This design was run with a modified .lib file in place of the original IHP SG13G2 PDK's. Gate delays, capacitances and power were changed (see the excerpt below), so these are not the results of the original IHP SG13G2. The PDK's .lef, .gds and wire RC files are unchanged.

<file path="config.mk">
export PLATFORM = ihp-sg13g2
export DESIGN_NAME = stream_comp_source
export DESIGN_NICKNAME = d
export VERILOG_FILES = /design/src/rtl/stream_comp_source.sv
export SDC_FILE = /design/constraint.sdc
export NUM_CORES = 1
export LEC_CHECK = 0
export ABC_AREA = 1
export BUFFER_PORTS_ARGS = -buffer_cell sg13g2_buf_4
export CORE_MARGIN = 30
export CORE_UTILIZATION = 40
export CTS_CLUSTER_DIAMETER = 30
export DETAILED_ROUTE_END_ITERATION = 10
export GPL_TIMING_DRIVEN = 0
export LIB_FILES = /design/modified/sg13g2_stdcell_typ_1p20V_25C.lib
export PLACE_DENSITY_LB_ADDON = 0.3
export SKIP_CTS_REPAIR_TIMING = 1
export SLEW_MARGIN = 20
export SYNTH_ARGS = -nofsm -noshare
export SYNTH_HDL_FRONTEND = slang
export SYNTH_SLANG_ARGS = --single-unit
</file>
<file path="constraint.sdc">
create_clock -name clk -period 1.4 [get_ports clk]
set_input_delay 0.07 -clock clk [delete_from_list [all_inputs] [get_ports clk]]
set_output_delay 0.07 -clock clk [all_outputs]
set_load 0.01 [all_outputs]
</file>
<file path="src/rtl/stream_comp_source.sv">
// CFDF source actor: emits (cmd, len) header pairs, then the matching run of data tokens.
// Firings follow the enable/invoke/FC handshake and respect downstream FIFO occupancy.
module stream_comp_source #(
  parameter int width       = 5,
  parameter int buffer_size = 10,
  parameter int num_cmds    = 3,
  parameter int data_depth  = 15
) (
  input  logic                          clk,
  input  logic                          rst,
  input  logic                          load_en,
  input  logic [1:0]                    load_sel,
  input  logic [$clog2(data_depth)-1:0] load_addr,
  input  logic [width-1:0]              load_data,
  input  logic [1:0]                    next_mode_in,
  input  logic                          invoke,
  input  logic [$clog2(buffer_size)-1:0] pop_cmd,
  input  logic [$clog2(buffer_size)-1:0] pop_len,
  input  logic [$clog2(buffer_size)-1:0] pop_data,
  output logic                          enable,
  output logic                          wr_en_cmd_len,
  output logic [width-1:0]              cmd_out,
  output logic [width-1:0]              len_out,
  output logic                          wr_en_data,
  output logic [width-1:0]              data_out,
  output logic                          FC,
  output logic [1:0]                    next_mode_out
);

  localparam int PW = $clog2(buffer_size);
  localparam int AW = $clog2(data_depth);
  localparam int CW = PW + 1;
  localparam int HW = $clog2(num_cmds) + 1;
  localparam int DW = $clog2(data_depth) + 1;
  localparam int HA = (num_cmds > 1) ? $clog2(num_cmds) : 1;
  localparam int DA = (data_depth > 1) ? AW : 1;
  // Wide enough that data_idx + cur_len cannot wrap.
  localparam int SW = ((DW > width) ? DW : width) + 1;

  localparam logic [1:0] M_HDR  = 2'b00;
  localparam logic [1:0] M_DATA = 2'b01;
  localparam logic [1:0] M_DONE = 2'b10;

  typedef enum logic [1:0] {IDLE, WR_HDR, WR_DATA, FIN} state_t;

  state_t           state, state_d;
  logic             fire_hdr, fire_hdr_d;
  logic [HW-1:0]    hdr_idx, hdr_idx_d;
  logic [DW-1:0]    data_idx, data_idx_d;
  logic [width-1:0] cur_len, cur_len_d;
  logic [width-1:0] rem, rem_d;
  logic             wr_cl_d, wr_d_d, fc_d;
  logic [width-1:0] cmd_d, len_d, data_d;
  logic [1:0]       mode_d;

  logic [width-1:0] cmd_mem  [num_cmds];
  logic [width-1:0] len_mem  [num_cmds];
  logic [width-1:0] data_mem [data_depth];

  logic [CW-1:0]    room;
  logic             hdr_ok, data_ok;

  // Free slots in the data FIFO; an occupancy above depth reads as full.
  always_comb begin
    room = '0;
    if ({1'b0, pop_data} <= CW'(buffer_size))
      room = CW'(buffer_size) - {1'b0, pop_data};
  end

  assign hdr_ok  = (hdr_idx < HW'(num_cmds)) &&
                   ({1'b0, pop_cmd} < CW'(buffer_size)) &&
                   ({1'b0, pop_len} < CW'(buffer_size));
  assign data_ok = (SW'(cur_len) <= SW'(room)) &&
                   ((SW'(data_idx) + SW'(cur_len)) <= SW'(data_depth));

  always_comb begin
    enable = 1'b0;
    case (next_mode_in)
      M_HDR:   enable = hdr_ok;
      M_DATA:  enable = data_ok;
      default: enable = 1'b0;
    endcase
  end

  // Tables are not reset; writes land only between firings.
  always_ff @(posedge clk) begin
    if (load_en && state == IDLE) begin
      case (load_sel)
        2'b00: if (load_addr < AW'(num_cmds)) cmd_mem[load_addr[HA-1:0]] <= load_data;
        2'b01: if (load_addr < AW'(num_cmds)) len_mem[load_addr[HA-1:0]] <= load_data;
        2'b10: if ({1'b0, load_addr} < (AW+1)'(data_depth)) data_mem[load_addr[DA-1:0]] <= load_data;
        default: ;
      endcase
    end
  end

  always_comb begin
    state_d    = state;
    fire_hdr_d = fire_hdr;
    hdr_idx_d  = hdr_idx;
    data_idx_d = data_idx;
    cur_len_d  = cur_len;
    rem_d      = rem;
    wr_cl_d    = 1'b0;
    wr_d_d     = 1'b0;
    fc_d       = 1'b0;
    cmd_d      = cmd_out;
    len_d      = len_out;
    data_d     = data_out;
    mode_d     = next_mode_out;
    case (state)
      IDLE: begin
        if (invoke && enable) begin
          if (next_mode_in == M_HDR) begin
            fire_hdr_d = 1'b1;
            state_d    = WR_HDR;
          end else begin
            fire_hdr_d = 1'b0;
            rem_d      = cur_len;
            state_d    = (cur_len == '0) ? FIN : WR_DATA;
          end
        end
      end
      WR_HDR: begin
        wr_cl_d   = 1'b1;
        cmd_d     = cmd_mem[hdr_idx[HA-1:0]];
        len_d     = len_mem[hdr_idx[HA-1:0]];
        cur_len_d = len_mem[hdr_idx[HA-1:0]];
        hdr_idx_d = hdr_idx + HW'(1);
        state_d   = FIN;
      end
      WR_DATA: begin
        wr_d_d     = 1'b1;
        data_d     = data_mem[data_idx[DA-1:0]];
        data_idx_d = data_idx + DW'(1);
        rem_d      = rem - width'(1);
        if (rem == width'(1)) state_d = FIN;
      end
      FIN: begin
        fc_d    = 1'b1;
        mode_d  = fire_hdr ? M_DATA : ((hdr_idx == HW'(num_cmds)) ? M_DONE : M_HDR);
        state_d = IDLE;
      end
      default: state_d = IDLE;
    endcase
  end

  always_ff @(posedge clk or negedge rst) begin
    if (!rst) begin
      state         <= IDLE;
      fire_hdr      <= 1'b0;
      hdr_idx       <= '0;
      data_idx      <= '0;
      cur_len       <= '0;
      rem           <= '0;
      wr_en_cmd_len <= 1'b0;
      wr_en_data    <= 1'b0;
      FC            <= 1'b0;
      cmd_out       <= '0;
      len_out       <= '0;
      data_out      <= '0;
      next_mode_out <= M_HDR;
    end else begin
      state         <= state_d;
      fire_hdr      <= fire_hdr_d;
      hdr_idx       <= hdr_idx_d;
      data_idx      <= data_idx_d;
      cur_len       <= cur_len_d;
      rem           <= rem_d;
      wr_en_cmd_len <= wr_cl_d;
      wr_en_data    <= wr_d_d;
      FC            <= fc_d;
      cmd_out       <= cmd_d;
      len_out       <= len_d;
      data_out      <= data_d;
      next_mode_out <= mode_d;
    end
  end

endmodule

</file>
<file path="ihp-sg13g2_excerpts/config.mk">
# From ihp-sg13g2/config.mk (excerpt)
# A value set with ?= is a default, which the design's own settings replace.
export DONT_USE_CELLS += \
sg13g2_lgcp_1 \
sg13g2_sighold \
sg13g2_slgcp_1 \
sg13g2_dfrbp_2
export IO_PLACER_V ?= Metal2
export IO_PLACER_H ?= Metal3
export CORE_MARGIN ?= 17.5
export PLACE_DENSITY ?= 0.65
export MIN_ROUTING_LAYER    ?= Metal2
export MAX_ROUTING_LAYER    ?= Metal5
</file>
<file path="ihp-sg13g2_excerpts/tech.lef">
# From ihp-sg13g2/lef/sg13g2_tech.lef (excerpt)
LAYER Metal2
  TYPE ROUTING ;
  DIRECTION VERTICAL ;
  PITCH 0.48 ;
  WIDTH 0.20 ;
END Metal2
LAYER Metal3
  TYPE ROUTING ;
  DIRECTION HORIZONTAL ;
  PITCH 0.42 ;
  WIDTH 0.20 ;
END Metal3
LAYER Metal4
  TYPE ROUTING ;
  DIRECTION VERTICAL ;
  PITCH 0.48 ;
  WIDTH 0.20 ;
END Metal4
LAYER Metal5
  TYPE ROUTING ;
  DIRECTION HORIZONTAL ;
  PITCH 0.42 ;
  WIDTH 0.20 ;
END Metal5
# From ihp-sg13g2/lef/sg13g2_stdcell.lef (excerpt)
SITE CoreSite
  CLASS CORE ;
  SIZE 0.48 BY 3.78 ;
END CoreSite
</file>
<file path="ihp-sg13g2_excerpts/setRC.tcl">
# From ihp-sg13g2/setRC.tcl (excerpt)
# Resistance in kohm and capacitance in pF, per um of wire. Final timing uses extracted values instead.
set_layer_rc -layer Metal2 -resistance 2.53519E-03 -capacitance 1.69121E-04
set_layer_rc -layer Metal3 -resistance 1.54329E-03 -capacitance 1.82832E-04
set_layer_rc -layer Metal4 -resistance 6.31424E-04 -capacitance 1.66454E-04
set_layer_rc -layer Metal5 -resistance 6.84051E-04 -capacitance 8.57431E-05
set_wire_rc -signal -resistance 2.07259E-03 -capacitance 1.73072E-04
set_wire_rc -clock -resistance 2.48603E-03 -capacitance 1.44812E-04
</file>
<file path="ihp-sg13g2_excerpts/modified/cells.lib">
/* modified .lib: these are not the original PDK's values */
/* An excerpt, not the whole library; the values are the modified ones that the flow read. Cells:
   for some kinds of gate, the type with the most total area after synthesis (run 1). It also covers
   part of the worst setup path after synthesis (run 1). Some of that path's arcs have their delay
   table, with only the index points near the path's slews and loads. The other tables are samples,
   cut to their first index points. Other cells, attributes and tables are omitted. */
/* /design/modified/sg13g2_stdcell_typ_1p20V_25C.lib (modified) */
library (sg13g2_stdcell_typ_1p20V_25C) {
  delay_model : table_lookup;
  capacitive_load_unit (1,pf);
  leakage_power_unit : "1pW";
  time_unit : "1ns";
  voltage_unit : "1V";
  nom_voltage : 1.2;
  power_lut_template (POWER_7x7ds1) {
    variable_1 : input_transition_time;
    variable_2 : total_output_net_capacitance;
  }
  lu_table_template (TIMING_DELAY_7x7ds1) {
    variable_1 : input_net_transition;
    variable_2 : total_output_net_capacitance;
  }
  power_lut_template (passive_POWER_7x1ds1) {
    variable_1 : input_transition_time;
  }
  cell (sg13g2_a21oi_2) {
    area : 14.5152;
    cell_leakage_power : 210.63;
    pin (Y) {
      direction : "output";
      function : "!((A1*A2)+B1)";
      timing () {
        related_pin : "A1";
        timing_sense : negative_unate;
        timing_type : combinational;
        cell_fall (TIMING_DELAY_7x7ds1) {
          index_1 ("0.0186, 0.0966");
          index_2 ("0.001, 0.0468, 0.078");
          values ( \
            "0.0400649, 0.148328, 0.219586", \
            "0.0707335, 0.194983, 0.266752" \
          );
        }
      }
      internal_power () {
        related_pin : "B1";
        rise_power (POWER_7x7ds1) {
          index_1 ("0.0186, 0.0966, 0.174");
          index_2 ("0.001, 0.0468");
          values ( \
            "0.00509176, 0.00626314", \
            "0.00507602, 0.00575648", \
            "0.00561357, 0.0054758" \
          );
        }
      }
    }
    pin (A1) {
      direction : "input";
      capacitance : 0.00441791;
    }
    pin (A2) {
      direction : "input";
      capacitance : 0.00462101;
    }
    pin (B1) {
      direction : "input";
      capacitance : 0.00428648;
    }
  }
  cell (sg13g2_and3_1) {
    area : 12.7008;
    cell_leakage_power : 108.53;
    pin (X) {
      direction : "output";
      function : "(A*B*C)";
      timing () {
        related_pin : "A";
        timing_sense : positive_unate;
        timing_type : combinational;
        cell_rise (TIMING_DELAY_7x7ds1) {
          index_1 ("0.0186, 0.0966");
          index_2 ("0.001, 0.0234");
          values ( \
            "0.145639, 0.268123", \
            "0.197154, 0.320465" \
          );
        }
      }
    }
    pin (A) {
      direction : "input";
      capacitance : 0.00235822;
    }
    pin (B) {
      direction : "input";
      capacitance : 0.0023384;
    }
    pin (C) {
      direction : "input";
      capacitance : 0.00234591;
    }
  }
  cell (sg13g2_buf_8) {
    area : 23.5872;
    cell_leakage_power : 477.956;
    pin (X) {
      direction : "output";
      function : "A";
      timing () {
        related_pin : "A";
        timing_sense : positive_unate;
        timing_type : combinational;
        cell_fall (TIMING_DELAY_7x7ds1) {
          index_1 ("0.0186, 0.0966");
          index_2 ("0.001, 0.1872");
          values ( \
            "0.0989741, 0.201877", \
            "0.157311, 0.262113" \
          );
        }
      }
    }
    pin (A) {
      direction : "input";
      capacitance : 0.00702394;
    }
  }
  cell (sg13g2_dfrbpq_1) {
    area : 48.9888;
    cell_leakage_power : 439.044;
    pin (Q) {
      direction : "output";
      function : "IQ";
      timing () {
        related_pin : "CLK";
        timing_sense : non_unate;
        timing_type : rising_edge;
        cell_fall (TIMING_DELAY_7x7ds1) {
          index_1 ("0.0186, 0.0966, 0.174");
          index_2 ("0.001, 0.0234, 0.039");
          values ( \
            "0.226799, 0.307403, 0.358285", \
            "0.282084, 0.362874, 0.413956", \
            "0.31925, 0.399997, 0.451024" \
          );
        }
      }
    }
    pin (CLK) {
      direction : "input";
      capacitance : 0.00229883;
      internal_power () {
        rise_power (passive_POWER_7x1ds1) {
          index_1 ("0.0186, 0.0966");
          values ( \
            "0.013698, 0.013219" \
          );
        }
      }
    }
    pin (D) {
      direction : "input";
      capacitance : 0.00117828;
    }
    pin (RESET_B) {
      direction : "input";
      capacitance : 0.00422193;
    }
    ff (IQ,IQN) {
      clear : "RESET_B'";
      clocked_on : "CLK";
      next_state : "D";
    }
  }
  cell (sg13g2_inv_1) {
    area : 5.4432;
    cell_leakage_power : 71.8236;
    pin (Y) {
      direction : "output";
      function : "!(A)";
      timing () {
        related_pin : "A";
        timing_sense : negative_unate;
        timing_type : combinational;
        cell_fall (TIMING_DELAY_7x7ds1) {
          index_1 ("0.0186, 0.0966, 0.174");
          index_2 ("0.001, 0.0234, 0.039");
          values ( \
            "0.0238606, 0.0865778, 0.12793", \
            "0.047621, 0.14142, 0.186578", \
            "0.0604882, 0.182274, 0.235406" \
          );
        }
      }
    }
    pin (A) {
      direction : "input";
      capacitance : 0.00301082;
    }
  }
  cell (sg13g2_mux2_1) {
    area : 18.144;
    cell_leakage_power : 266.046;
    pin (X) {
      direction : "output";
      function : "(!S*A0)+(S*A1)";
      timing () {
        related_pin : "A0";
        timing_sense : positive_unate;
        timing_type : combinational;
        cell_rise (TIMING_DELAY_7x7ds1) {
          index_1 ("0.0186, 0.0966");
          index_2 ("0.001, 0.0234");
          values ( \
            "0.134529, 0.254782", \
            "0.195002, 0.315822" \
          );
        }
      }
    }
    pin (A0) {
      direction : "input";
      capacitance : 0.00289177;
    }
    pin (A1) {
      direction : "input";
      capacitance : 0.00299999;
    }
    pin (S) {
      direction : "input";
      capacitance : 0.00525232;
    }
  }
  cell (sg13g2_nand2_1) {
    area : 7.2576;
    cell_leakage_power : 65.8089;
    pin (Y) {
      direction : "output";
      function : "!(A*B)";
      timing () {
        related_pin : "A";
        timing_sense : negative_unate;
        timing_type : combinational;
        cell_fall (TIMING_DELAY_7x7ds1) {
          index_1 ("0.0186, 0.0966");
          index_2 ("0.001, 0.0234");
          values ( \
            "0.042812, 0.176282", \
            "0.0751623, 0.235151" \
          );
        }
      }
    }
    pin (A) {
      direction : "input";
      capacitance : 0.00230874;
    }
    pin (B) {
      direction : "input";
      capacitance : 0.0023825;
    }
  }
  cell (sg13g2_nor2_1) {
    area : 7.2576;
    cell_leakage_power : 53.9003;
    pin (Y) {
      direction : "output";
      function : "!(A+B)";
      internal_power () {
        related_pin : "B";
        rise_power (POWER_7x7ds1) {
          index_1 ("0.0186, 0.0966");
          index_2 ("0.001, 0.0234");
          values ( \
            "0.00352113, 0.00417972", \
            "0.00338963, 0.00378045" \
          );
        }
      }
    }
    pin (A) {
      direction : "input";
      capacitance : 0.00243254;
    }
    pin (B) {
      direction : "input";
      capacitance : 0.00233525;
    }
  }
  cell (sg13g2_nor2_2) {
    area : 10.8864;
    pin (Y) {
      direction : "output";
      function : "!(A+B)";
      timing () {
        related_pin : "B";
        timing_sense : negative_unate;
        timing_type : combinational;
        cell_rise (TIMING_DELAY_7x7ds1) {
          index_1 ("0.0186, 0.0966");
          index_2 ("0.001, 0.0234");
          values ( \
            "0.0329246, 0.105276", \
            "0.05468, 0.141237" \
          );
        }
      }
    }
    pin (A) {
      direction : "input";
      capacitance : 0.00464266;
    }
    pin (B) {
      direction : "input";
      capacitance : 0.00448346;
    }
  }
  cell (sg13g2_o21ai_1) {
    area : 9.072;
    cell_leakage_power : 93.7136;
    pin (Y) {
      direction : "output";
      function : "!((A1+A2)*B1)";
      timing () {
        related_pin : "A1";
        timing_sense : negative_unate;
        timing_type : combinational;
        cell_rise (TIMING_DELAY_7x7ds1) {
          index_1 ("0.0186, 0.0966");
          index_2 ("0.001, 0.0234, 0.039");
          values ( \
            "0.0848887, 0.284006, 0.42035", \
            "0.121092, 0.325161, 0.461863" \
          );
        }
      }
    }
    pin (A1) {
      direction : "input";
      capacitance : 0.00249495;
    }
    pin (A2) {
      direction : "input";
      capacitance : 0.00247204;
    }
    pin (B1) {
      direction : "input";
      capacitance : 0.00237513;
    }
  }
  cell (sg13g2_tiehi) {
    area : 7.2576;
    cell_leakage_power : 41.2269;
    pin (L_HI) {
      direction : "output";
      function : "1";
    }
  }
  cell (sg13g2_xnor2_1) {
    area : 14.5152;
    cell_leakage_power : 107.122;
    pin (Y) {
      direction : "output";
      function : "!(A^B)";
      timing () {
        related_pin : "A";
        timing_sense : non_unate;
        timing_type : combinational;
        cell_rise (TIMING_DELAY_7x7ds1) {
          index_1 ("0.0186, 0.0966, 0.174");
          index_2 ("0.001, 0.0234, 0.039");
          values ( \
            "0.0734347, 0.25166, 0.373068", \
            "0.110616, 0.295087, 0.416987", \
            "0.133714, 0.332595, 0.455548" \
          );
        }
      }
    }
    pin (A) {
      direction : "input";
      capacitance : 0.00489096;
    }
    pin (B) {
      direction : "input";
      capacitance : 0.00442683;
    }
  }
}
</file>
Results with the modified .lib:
## Use of the excerpt's cells after synthesis (run 1)

Cells by type:

| cell type | count | total area (sq um) |
|---|---|---|
| dfrbpq_1 | 141 | 6907.4 |
| nor2_1 | 126 | 914.5 |
| a21oi_2 | 61 | 885.4 |
| nor2_2 | 77 | 838.3 |
| inv_1 | 89 | 484.4 |
| buf_8 | 13 | 306.6 |
| nand2_1 | 34 | 246.8 |
| o21ai_1 | 24 | 217.7 |
| xnor2_1 | 3 | 43.5 |
| mux2_1 | 2 | 36.3 |
| and3_1 | 1 | 12.7 |
| tiehi | 1 | 7.3 |
| types not in the excerpt (17) | 229 | 2191.2 |
| all cells | 801 | 13092.1 |

## Cell delays on the worst setup path before layout (run 1)

Ideal clock, no wire load.

- Path kind: register -> register
- Launch clock arrival: 0.0000 ns

Arcs:

| cell type | arc | edges | input transition (ns) | load (pF) | arc delay (ns) |
|---|---|---|---|---|---|
| dfrbpq_1 | CLK -> Q | rise -> fall | 0.0000 | 0.0169 | 0.2708 |
| buf_8 | A -> X | fall -> fall | 0.0883 | 0.0147 | 0.1588 |
| nand2_1 | A -> Y | fall -> rise | 0.0370 | 0.0024 | 0.0454 |
| nor2_1 | B -> Y | rise -> fall | 0.0440 | 0.0025 | 0.0347 |
| nor2_1 | A -> Y | fall -> rise | 0.0309 | 0.0031 | 0.0613 |
| inv_1 | A -> Y | rise -> fall | 0.0520 | 0.0025 | 0.0390 |
| nor2_1 | A -> Y | fall -> rise | 0.0250 | 0.0023 | 0.0549 |
| nand2_1 | A -> Y | rise -> fall | 0.0468 | 0.0044 | 0.0760 |
| nor2_2 | B -> Y | fall -> rise | 0.0600 | 0.0044 | 0.0565 |
| a21oi_2 | A1 -> Y | rise -> fall | 0.0465 | 0.0118 | 0.0779 |
| nor3_2 | C -> Y | fall -> rise | 0.0651 | 0.0166 | 0.1397 |
| nor2b_2 | A -> Y | rise -> fall | 0.1518 | 0.0114 | 0.0735 |
| nor2b_1 | A -> Y | fall -> rise | 0.0517 | 0.0024 | 0.0569 |
| nor2_1 | B -> Y | rise -> fall | 0.0482 | 0.0030 | 0.0375 |
| inv_1 | A -> Y | fall -> rise | 0.0357 | 0.0012 | 0.0304 |

- Data arrival time: 1.2134 ns
- Required time: 1.2298 ns
- Slack: 0.0164 ns

Results with the modified .lib:
==> results of run 1 <==
[sequential cells by signal (all words and copies together), names as in the netlist]
register / flops
data_idx: 5
FC: 1
fire_hdr: 1
data_out: 5
state: 2
rem: 5
cur_len: 5
hdr_idx: 3
cmd_mem: 15
data_mem: 75
len_mem: 15
wr_en_data: 1
wr_en_cmd_len: 1
next_mode_out: 2
cmd_out: 5
[metrics by stage]
step | hold WS (ns) | TNS [ns] | power (µW) | cells | worst slack, ns
2_1_floorplan | 0.202 | 0 | 11700 | 905 | 0.0164
3_3_place_gp | 0.314 | -23.99 | 13000 | 952 | -0.541
3_5_place_dp | 0.319 | -58.41 | 13200 | 1007 | -1.01
4_1_cts | -0.305 | -60.09 | 19200 | 1069 | -1.03
5_1_grt | 0.0129 | -49.75 | 21600 | 1151 | -0.546
6_report | 0.0114 | -35.64 | 20800 | 1151 | -0.423
[worst min path at each step]
stage                                 end  slack, ns  cells past startpoint
after global routing      data_mem[14][0]       0.01                      6
after detailed placement  data_mem[12][0]       0.32                      3
after CTS                 data_mem[14][0]      -0.31                      3
after floorplan           data_mem[12][0]       0.20                      2
final                       len_mem[2][3]       0.01                      4
after global placement    data_mem[12][0]       0.31                      3
[layout make-up]
type	instances	share of cell area [%]
sequential	141	36.5
multi-input combinational	520	29.3
timing repair buffer	190	15.2
clock buffer	62	8.56
tie	105	4.02
buffer	42	3.70
inverter	91	2.75
[critical path: cells and delay by family (launching register included)]
| family | cells | cell delay [ns] |
|---|---|---|
| AO/OA/AOI/OAI | 1 | 0.05 |
| AND/OR/NAND/NOR | 6 | 0.73 |
| buffers and inverters | 3 | 0.54 |
| flip-flops | 1 | 0.30 |
[power by group through the flow]
stage / clock, µW / combinational (µW) / sequential (µW)
floorplan: 0 / 2500 / 9170
global placement: 0 / 3750 / 9240
detailed placement: 0 / 3970 / 9260
CTS: 6030 / 3990 / 9180
global route: 6240 / 6040 / 9330
finish: 6000 / 5570 / 9250
[cells in the final DEF (no fill, tap or decap), types with 7 or more instances in the layout]
cell and instances:
sg13g2_a221oi_1 8, sg13g2_buf_8 77, sg13g2_buf_4 52, sg13g2_nor3_1 27, sg13g2_nor2_1 71, sg13g2_dlygate4sd3_1 13, sg13g2_tiehi 105, sg13g2_nand2_1 18
sg13g2_a22oi_1 15, sg13g2_nor2b_1 21, sg13g2_buf_1 91, sg13g2_a21oi_1 54, sg13g2_a21oi_2 94, sg13g2_o21ai_1 24, sg13g2_inv_1 85, sg13g2_dfrbpq_2 11
sg13g2_nor3_2 7, sg13g2_nand2_2 16, sg13g2_nor2_2 132, sg13g2_buf_16 33, sg13g2_buf_2 28, sg13g2_nand3_1 10, sg13g2_dfrbpq_1 130
[routing by layer]
layer / part of all wire, % / track usage (%)
Metal2: 54 / 16.0
Metal5: 0 / 0
Metal3: 42 / 10.3
Metal4: 3.5 / 0.0449
[kinds of logic (layout without fill, tap and decap cells)]
group	Yosys count	in the layout	synth area share, %
AOI/OAI and AO/OA	195	195	16.6
DFF	141	141	52.8
and+or+nand+nor	318	318	21.2
other	1	105	0.0554
xor gates and xnor gates	5	5	0.554
muxes	2	2	0.277
buffers and inverters	139	385	8.61
==> implementation parameters, run 1 <==
Parameter                              Value

Synth
  Register bit count reported by yosys    141
  Proportion of netlist area held by the largest area contributor    52.8%
  Most used standard cell by instance count after synthesis    sg13g2_dfrbpq_1
  Gate count after technology mapping    801
  Post-synthesis sequential area ratio    52.8%
  Netlist area before placement    0.0131 mm²
  Leading cell types by count after synthesis    141 x sg13g2_dfrbpq_1, 126 x sg13g2_nor2_1, 89 x sg13g2_inv_1, 87 x sg13g2_a21oi_1, 77 x sg13g2_nor2_2
  Cell accounting for the most synthesized area    sg13g2_dfrbpq_1
  Average cell area after synthesis    16.3 µm²
  Synth top area cells    sg13g2_dfrbpq_1 53%, sg13g2_nor2_1 7.0%, sg13g2_a21oi_2 6.8%
  Library cells used by synthesis    29
  Warnings from Yosys    1
  Most instantiated flip-flop cell in the synthesis netlist    sg13g2_dfrbpq_1

Power and ir drop
  Switching component of the power    4040 µW
  Switching fraction of total power    19.4%
  Leakage Power    0.728 µW
  Internal power    16800 µW
  Part of the power in registers    44.4%
  Worst IR Drop VDD    16.6 mV
  Relative contribution of combinational cells to total power    26.7%
  Clock share of power    28.8%
  Cell Pwr Density    1100 mW/mm²

Global routing
  Number of global-route vias before repair    6236
  Antenna violations before repair    0
  Largest net degree at the start of global routing    17
  Residual overflow from global routing    0
  Global router's overall resource usage    6.45%
  Wire length of the first global-routing pass    42.5 mm

Floorplanning
  Chip Width    241 µm
  Area of the core    0.0321 mm²
  Count of boundary I/O pins    50
  Well-Tap Cells    0
  Starting utilization of the core area    40.8%
  Area of the die    0.0580 mm²
  # rows    47
  Chip height    241 µm

Final layout
  Fraction of layout cells with a size suffix above 1    40.1%
  Number of nets in the final layout    1169
  Growth of design area from synthesis to finish    44.8%
  N_diodes    0
  Sequential standard cell area    0.00693 mm²
  Total area of multi-input combinational cells    0.00555 mm²
  Cell area after layout    0.0190 mm²
  Final Core Density    59.1%
  Number of fillers in the final layout    1613

Detailed routing
  Routed len/inst    26.3 µm
  Vias per inst    5.53
  Initial DRC count    329
  Number of nets still failing antenna checks after routing    0
  Drt pass-1 iters    4
  Metal2 routed wirelength after detailed routing    16.5 mm
  DR vias    6363
  DRC violations left    0
  Routed Metal3 length    12.7 mm
  Routed Metal4 length    1.05 mm
  Final Routed Wirelength    30.3 mm

Worst setup path
  Crit-path max FO    8
  Category of the most critical setup path    register to register
  FF-to-FF Start    state[0]
  Slowest cell delay on critical path    0.30 ns
  Startpoint type of the worst setup path    register
  Slowest CP cell    sg13g2_dfrbpq_2
  R2R Path End    data_mem[6][1]
  Sort of element at the end of the critical path    register
  Most Frequent Cell on Critical Path    sg13g2_nor2_2
  Worst R2R Path Depth    10
  Arr. time, crit path    2.21 ns
  Required time worst endpoint    1.79 ns
  Slack of the worst reg-to-reg path    -0.42 ns
  Setup crit end    data_mem[6][1]
  CP cell instances    nor2_2 -> nand3b_1 -> nor2b_2 -> nand3_1 -> buf_2 -> nor2_2 -> buf_8 -> buf_4 -> nor2_2 -> a21oi_2
  Origin of the worst setup path    state[0]

Place
  Count of buffers inserted at the top-level ports    47
  Post-place instance area    0.0149 mm²
  HPWL after detailed placement    21.4 mm
  Gpl congestion    0.483

STA
  Worst Max-Slew Pin Slew    0.493 ns
  Fmax achieved    0.548 GHz
  Final Worst Setup Slack    -0.423 ns
  Total count of hold-check failures in the final report    0
  Setup repair after global routing missed its margin    true
  Portion of the clock cycle consumed by the worst path in the final layout    130%
  Count of final setup violators    122
  Post-route clock skew    0.0115 ns
  Max transition margin    80.3%
  Final-report max-slew violation count    0
  Max-fanout violation count    1
  Final critical path time including I/O delays and setup    1.82 ns

Clock tree
  Clock insertion delay at the later pin of the skew report    0.59 ns
  CTS sink cnt    141
  Deepest clock path buffer count    3
  Clock Pin Slew Worst Setup and Hold Paths    0.05 ns
  CTS tree    built
  Root Driver    sg13g2_buf_8
  Total CTS buffers    49
  Number of levels the H-tree was split into    5

Flow run
  Max-cap violations    0

Hold path
  Worst hold start    load_data[3]
  Hold Crit Class    input port to register

Status
  Failing checks    fanout limit, setup timing
  Run status    complete, but fails checks
Power figures use the tool's default switching activity.
==> inputs of run 2 (changes only) <==
- ABC_AREA: 1 -> default
Results with the modified .lib:
==> run 2 against run 1 <==
  * Critical path type is now register to output port
  * The flow still finishes with violations (fanout limit, setup timing)
  * Sequential power shrank 8.4%
  * Non-clock buffer count shrank 83
  * Hold slack better by 0.052 ns
  * Highest routed layer unchanged
  * Combinational power is 22% lower
  * Global-route usage down 0.55 points
  * Sequential share of layout area is 5.5 points higher
  * First-iteration DRC count fell by 53%
  * Clock power barely moved
==> implementation parameters, run 2 <==
Parameter                              Value

STA
  Max transition margin    84.3%
  Max-fanout violation count    1
  Fmax achieved    0.465 GHz
  Setup repair after global routing missed its margin    true
  Final-report max-slew violation count    0
  Worst Max-Slew Pin Slew    0.395 ns
  Final Worst Setup Slack    -0.750 ns
  Portion of the clock cycle consumed by the worst path in the final layout    154%
  Post-route clock skew    0.0103 ns
  Final critical path time including I/O delays and setup    2.15 ns
  Total count of hold-check failures in the final report    0
  Count of final setup violators    122

Synth
  Netlist area before placement    0.0123 mm²
  Synth top area cells    sg13g2_dfrbpq_1 56%, sg13g2_mux2_1 16%, sg13g2_mux4_1 6.2%
  Average cell area after synthesis    23.0 µm²
  Register bit count reported by yosys    141
  Leading cell types by count after synthesis    141 x sg13g2_dfrbpq_1, 112 x sg13g2_mux2_1, 37 x sg13g2_nand2_1, 32 x sg13g2_a21oi_1
  Most used standard cell by instance count after synthesis    sg13g2_dfrbpq_1
  Post-synthesis sequential area ratio    56.0%
  Warnings from Yosys    1
  Cell accounting for the most synthesized area    sg13g2_dfrbpq_1
  Proportion of netlist area held by the largest area contributor    56.0%
  Most instantiated flip-flop cell in the synthesis netlist    sg13g2_dfrbpq_1
  Library cells used by synthesis    39
  Gate count after technology mapping    537

Global routing
  Antenna violations before repair    0
  Wire length of the first global-routing pass    36.4 mm
  Largest net degree at the start of global routing    17
  Global router's overall resource usage    5.89%
  Number of global-route vias before repair    5027
  Residual overflow from global routing    0

Detailed routing
  Number of nets still failing antenna checks after routing    0
  Vias per inst    5.80
  Routed Metal4 length    373 µm
  Routed len/inst    30.5 µm
  Metal2 routed wirelength after detailed routing    13.3 mm
  Initial DRC count    155
  DRC violations left    0
  DR vias    4700
  Final Routed Wirelength    24.7 mm
  Drt pass-1 iters    4
  Highest metal layer used by the detailed router    Metal4
  Routed Metal3 length    11.0 mm

Power and ir drop
  Clock share of power    31.8%
  Cell Pwr Density    1140 mW/mm²
  Switching fraction of total power    15.6%
  Switching component of the power    2940 µW
  Part of the power in registers    45.1%
  Leakage Power    0.740 µW
  Worst IR Drop VDD    12.6 mV
  Relative contribution of combinational cells to total power    23.1%
  Internal power    15800 µW

Worst setup path
  R2R Path End    rem[1]
  Setup crit end    enable
  Origin of the worst setup path    cur_len[1]
  Category of the most critical setup path    register to output port
  Worst R2R Path Depth    10
  Slack of the worst reg-to-reg path    -0.71 ns
  Crit-path max FO    8
  Arr. time, crit path    2.08 ns
  Sort of element at the end of the critical path    output port
  FF-to-FF Start    cur_len[1]
  Required time worst endpoint    1.33 ns
  Startpoint type of the worst setup path    register

Clock tree
  Root Driver    sg13g2_buf_8
  CTS sink cnt    141
  Total CTS buffers    49
  Deepest clock path buffer count    3
  Clock insertion delay at the later pin of the skew report    0.59 ns
  Number of levels the H-tree was split into    5
  CTS tree    built
  Clock Pin Slew Worst Setup and Hold Paths    0.04 ns

Floorplanning
  Starting utilization of the core area    40.5%
  Count of boundary I/O pins    50
  Well-Tap Cells    0
  Area of the core    0.0305 mm²
  Chip Width    236 µm
  # rows    46
  Area of the die    0.0555 mm²
  Chip height    236 µm

Final layout
  Commonest non-fill, non-tap cells in the layout    134 x sg13g2_dfrbpq_1, 112 x sg13g2_mux2_1, 105 x sg13g2_tiehi
  Fraction of layout cells with a size suffix above 1    24.2%
  Growth of design area from synthesis to finish    33.5%
  Sequential standard cell area    0.00692 mm²
  Number of fillers in the final layout    1595
  Final Core Density    54.0%
  Number of nets in the final layout    827
  Number of flip-flops under the largest register name    75
  N_diodes    0
  Total area of multi-input combinational cells    0.00485 mm²
  Cell area after layout    0.0165 mm²
  Most frequent standard cell in the layout excluding fill and tap cells    sg13g2_dfrbpq_1

Place
  HPWL after detailed placement    18.4 mm
  Gpl congestion    0.510
  Post-place instance area    0.0141 mm²
  Count of buffers inserted at the top-level ports    44

Status
  Run status    complete, but fails checks
  Failing checks    fanout limit, setup timing

Flow run
  Max-cap violations    0

Hold path
  Number of cells on the worst hold path    5
  Hold Crit Class    input port to register
## run 2: cell types whose count changed in the layout (fill, tap and decap cells not counted), moves of 15 or more
cell	delta
sg13g2_nor2_2	-120
sg13g2_mux2_1	+110
sg13g2_a21oi_2	-94
sg13g2_inv_1	-77
sg13g2_nor2_1	-56
sg13g2_buf_1	-39
sg13g2_buf_8	-23
sg13g2_nor3_1	-23
sg13g2_a21oi_1	-22
sg13g2_mux4_1	+20
sg13g2_nand2_1	+15
## run 2: how the worst min path moves through the flow
stage | startpoint | endpoint
2_1_floorplan | rst | FC
3_3_place_gp | hdr_idx[2] | hdr_idx[2]
3_5_place_dp | cmd_out[2] | cmd_out[2]
4_1_cts | load_data[3] | len_mem[0][3]
5_1_grt | pop_cmd[3] | fire_hdr
6_report | pop_cmd[3] | fire_hdr
## run 2: cells by family after synthesis
kind of cell,synth area share (%)
XOR/XNOR,0.941
buffers and inverters,4.94
AND/OR/NAND/NOR,10.4
AO/OA/AOI/OAI,5.05
flip-flops,56.0
other,0.0588
multiplexers,22.7
## run 2: power groups by stage
| stage | registers [µW] | clock network [µW] | logic (µW) |
|---|---|---|---|
| 3_5_place_dp | 8510 | 0 | 3630 |
| 6_report | 8470 | 5980 | 4340 |
| 5_1_grt | 8540 | 6230 | 4590 |
| 4_1_cts | 8420 | 6020 | 3650 |
| 2_1_floorplan | 8450 | 0 | 2550 |
| 3_3_place_gp | 8480 | 0 | 3380 |
## run 2: worst max-delay path: stages (launching register included)
cell,delay [ns]
sg13g2_dfrbpq_2,0.28
sg13g2_buf_8,0.13
sg13g2_buf_8,0.13
sg13g2_or2_2,0.14
sg13g2_and3_1,0.13
sg13g2_a221oi_1,0.19
sg13g2_nand3_1,0.25
sg13g2_nand2_2,0.11
sg13g2_buf_8,0.15
## run 2: layout make-up
class	instances	share of cell area, %
tie	105	4.63
timing repair buffer	112	9.99
buffer	37	3.56
clock buffer	63	9.90
inverter	10	0.397
sequential	141	42.0
multi-input combinational	342	29.5
## run 2: stage by stage
step | power [µW] | setup TNS (ns) | std cells | hold WS, ns | worst slack (ns)
3_5_place_dp | 12100 | -69.88 | 719 | 0.405 | -1.65
2_1_floorplan | 11000 | -17.83 | 641 | 0.213 | -0.319
5_1_grt | 19400 | -69.06 | 810 | 0.0404 | -0.881
4_1_cts | 18100 | -72.26 | 782 | -0.200 | -1.66
6_report | 18800 | -56.19 | 810 | 0.0633 | -0.750
3_3_place_gp | 11900 | -55.30 | 685 | 0.405 | -0.706
## run 2: layer usage
| layer | vias up | global-route usage (%) |
|---|---|---|
| Metal1 | 2476 | - |
| Metal2 | 2164 | 14.2 |
| Metal3 | 60 | 9.78 |
| Metal5 | - | 0 |
| Metal4 | 0 | 0.0948 |
==> inputs of run 3 (changes only) <==
- CORE_UTILIZATION: 40 -> 50
- CTS_CLUSTER_SIZE: default -> 4
- clock period: 1.4 -> 2.2 ns (I/O delays scaled with it)
Results with the modified .lib:
==> run 3 against run 2 <==
  * The run ends with fanout limit unresolved
  * Non-clock buffer count fell by 9
  * Clock-buffer cell count is 1 lower
  * Design area shrank 2.6%
  * Highest routed layer unchanged
  * Global-route usage is 0.73 points higher
  * Wire length shrank 2.6%
  * Largest cell class unchanged
  * Core utilization grew 12 points
  * Clock power fell by 36%
  * Worst setup slack better by 0.82 ns
  * Cell count shrank 1.2%
  * Clock skew down 0.00098 ns
==> implementation parameters, run 3 (synthesized netlist as in run 2, its figures left out) <==
Parameter                              Value

Status
  Run status    complete, but fails checks
  Failing checks    fanout limit

Global routing
  Global router's overall resource usage    6.62%
  Wire length of the first global-routing pass    35.9 mm
  Residual overflow from global routing    0
  Antenna violations before repair    0
  Largest net degree at the start of global routing    17
  Number of global-route vias before repair    4916

STA
  Final-report max-slew violation count    0
  Portion of the clock cycle consumed by the worst path in the final layout    96.9%
  Count of final setup violators    0
  Final Worst Setup Slack    0.0688 ns
  Fmax achieved    0.469 GHz
  Max-fanout violation count    1
  Hold Slack    0.123 ns
  Post-route clock skew    0.00937 ns
  Worst Max-Slew Pin Slew    0.391 ns
  Setup repair after global routing missed its margin    true
  Total count of hold-check failures in the final report    0
  Max transition margin    84.4%
  Final critical path time including I/O delays and setup    2.13 ns

Power and ir drop
  Switching component of the power    1830 µW
  Relative contribution of combinational cells to total power    21.2%
  Internal power    9820 µW
  Leakage Power    0.485 µW
  Cell Pwr Density    727 mW/mm²
  Part of the power in registers    46.1%
  Worst IR Drop VDD    6.99 mV
  Clock share of power    32.7%
  Switching fraction of total power    15.7%

Floorplanning
  Area of the die    0.0471 mm²
  Chip Width    217 µm
  # rows    41
  Well-Tap Cells    0
  Count of boundary I/O pins    50
  Area of the core    0.0243 mm²
  Starting utilization of the core area    50.9%
  Chip height    217 µm

Worst setup path
  Slack of the worst reg-to-reg path    0.08 ns
  Sort of element at the end of the critical path    output port
  Arr. time, crit path    2.02 ns
  Slowest cell delay on critical path    0.27 ns
  Slowest CP cell    sg13g2_dfrbpq_1
  Category of the most critical setup path    register to output port
  Required time worst endpoint    2.09 ns
  Worst R2R Path Depth    7
  FF-to-FF Start    data_idx[0]
  Most Frequent Cell on Critical Path    sg13g2_buf_8
  Startpoint type of the worst setup path    register
  CP cell instances    buf_8 -> buf_1 -> a22oi_1 -> nand2_1 -> a221oi_1 -> nand3_1 -> nand2_2 -> buf_8
  Crit-path max FO    3
  R2R Path End    data_out[3]

Place
  Count of buffers inserted at the top-level ports    44
  Post-place instance area    0.0140 mm²
  Number of cells in the design after placement    719
  HPWL after detailed placement    17.5 mm
  Minimum setup slack after placement    -1.44 ns
  Gpl congestion    0.519

Final layout
  Most frequent standard cell in the layout excluding fill and tap cells    sg13g2_dfrbpq_1
  Number of nets in the final layout    818
  Cell area after layout    0.0160 mm²
  Post-layout instance count excluding filler cells    800
  Number of flip-flops under the largest register name    75
  Commonest non-fill, non-tap cells in the layout    137 x sg13g2_dfrbpq_1, 112 x sg13g2_mux2_1, 105 x sg13g2_tiehi
  N_diodes    0
  Growth of design area from synthesis to finish    29.9%
  Final Core Density    66.1%
  Fraction of layout cells with a size suffix above 1    20.8%

Hold path
  Worst Hold Path EP    len_mem[2][1]
  Hold Crit Class    input port to register
  Worst hold start    load_addr[0]
  Number of cells on the worst hold path    4

Clock tree
  CTS tree    built
  Clock Pin Slew Worst Setup and Hold Paths    0.04 ns
  Total CTS buffers    49
  Root Driver    sg13g2_buf_8
  CTS sink cnt    141
  Deepest clock path buffer count    3
  Number of levels the H-tree was split into    5
  Clock insertion delay at the later pin of the skew report    0.59 ns

Detailed routing
  Number of nets still failing antenna checks after routing    0
  Vias per inst    5.89
  DR vias    4710
  Routed len/inst    30.1 µm
  DRC violations left    0
  Final Routed Wirelength    24.0 mm
  Initial DRC count    194
  Drt pass-1 iters    4

Flow run
  Max-cap violations    0
[run 3: how the worst max path moves through the flow]
stage | from | endpoint
floorplan | data_idx[0] | data_out[0]
global placement | data_idx[1] | data_out[2]
detailed placement | data_idx[0] | data_out[3]
CTS | data_idx[0] | data_out[3]
global route | cur_len[0] | enable
finish | data_idx[0] | enable
[run 3: worst max-delay path: cells and delay by family (launching register included)]
family	cells	cell delay (ns)
DFF	1	0.27
buffers and inverters	3	0.41
and+or+nand+nor	3	0.44
AOI/OAI and AO/OA	2	0.31
[run 3: through the flow]
stage / setup TNS (ns) / power (µW)
6_report: 0 / 11600
5_1_grt: -0.159 / 12000
4_1_cts: -6.69 / 11400
3_5_place_dp: -6.24 / 7640
3_3_place_gp: -0.382 / 7470
2_1_floorplan: 0 / 6940
[run 3: power by group through the flow]
| stage | Sequential, µW | Combinational [µW] | Clock (µW) |
|---|---|---|---|
| floorplan | 5370 | 1570 | 0 |
| global placement | 5390 | 2080 | 0 |
| detailed placement | 5410 | 2230 | 0 |
| CTS | 5350 | 2240 | 3830 |
| global route | 5410 | 2620 | 3960 |
| finish | 5370 | 2470 | 3810 |
[run 3: cell type report]
class                   instances  area, µm²
inverters                      10       59.9
fillers                      1069       8220
flip-flops and latches        141       6910
multi-input cells             342       4810
tie cells                     105        762
clock buffers                  62       1620
repair buffers                101       1380
plain buffers                  39        470
[run 3: per-layer routing]
metal | track usage (%) | up-vias | wire length, µm
Metal2 | 17.3 | 2159 | 13300
Metal3 | 9.84 | 108 | 9820
Metal4 | 0.128 | 0 | 958
Metal1 | - | 2443 | -
Metal5 | 0 | - | 0
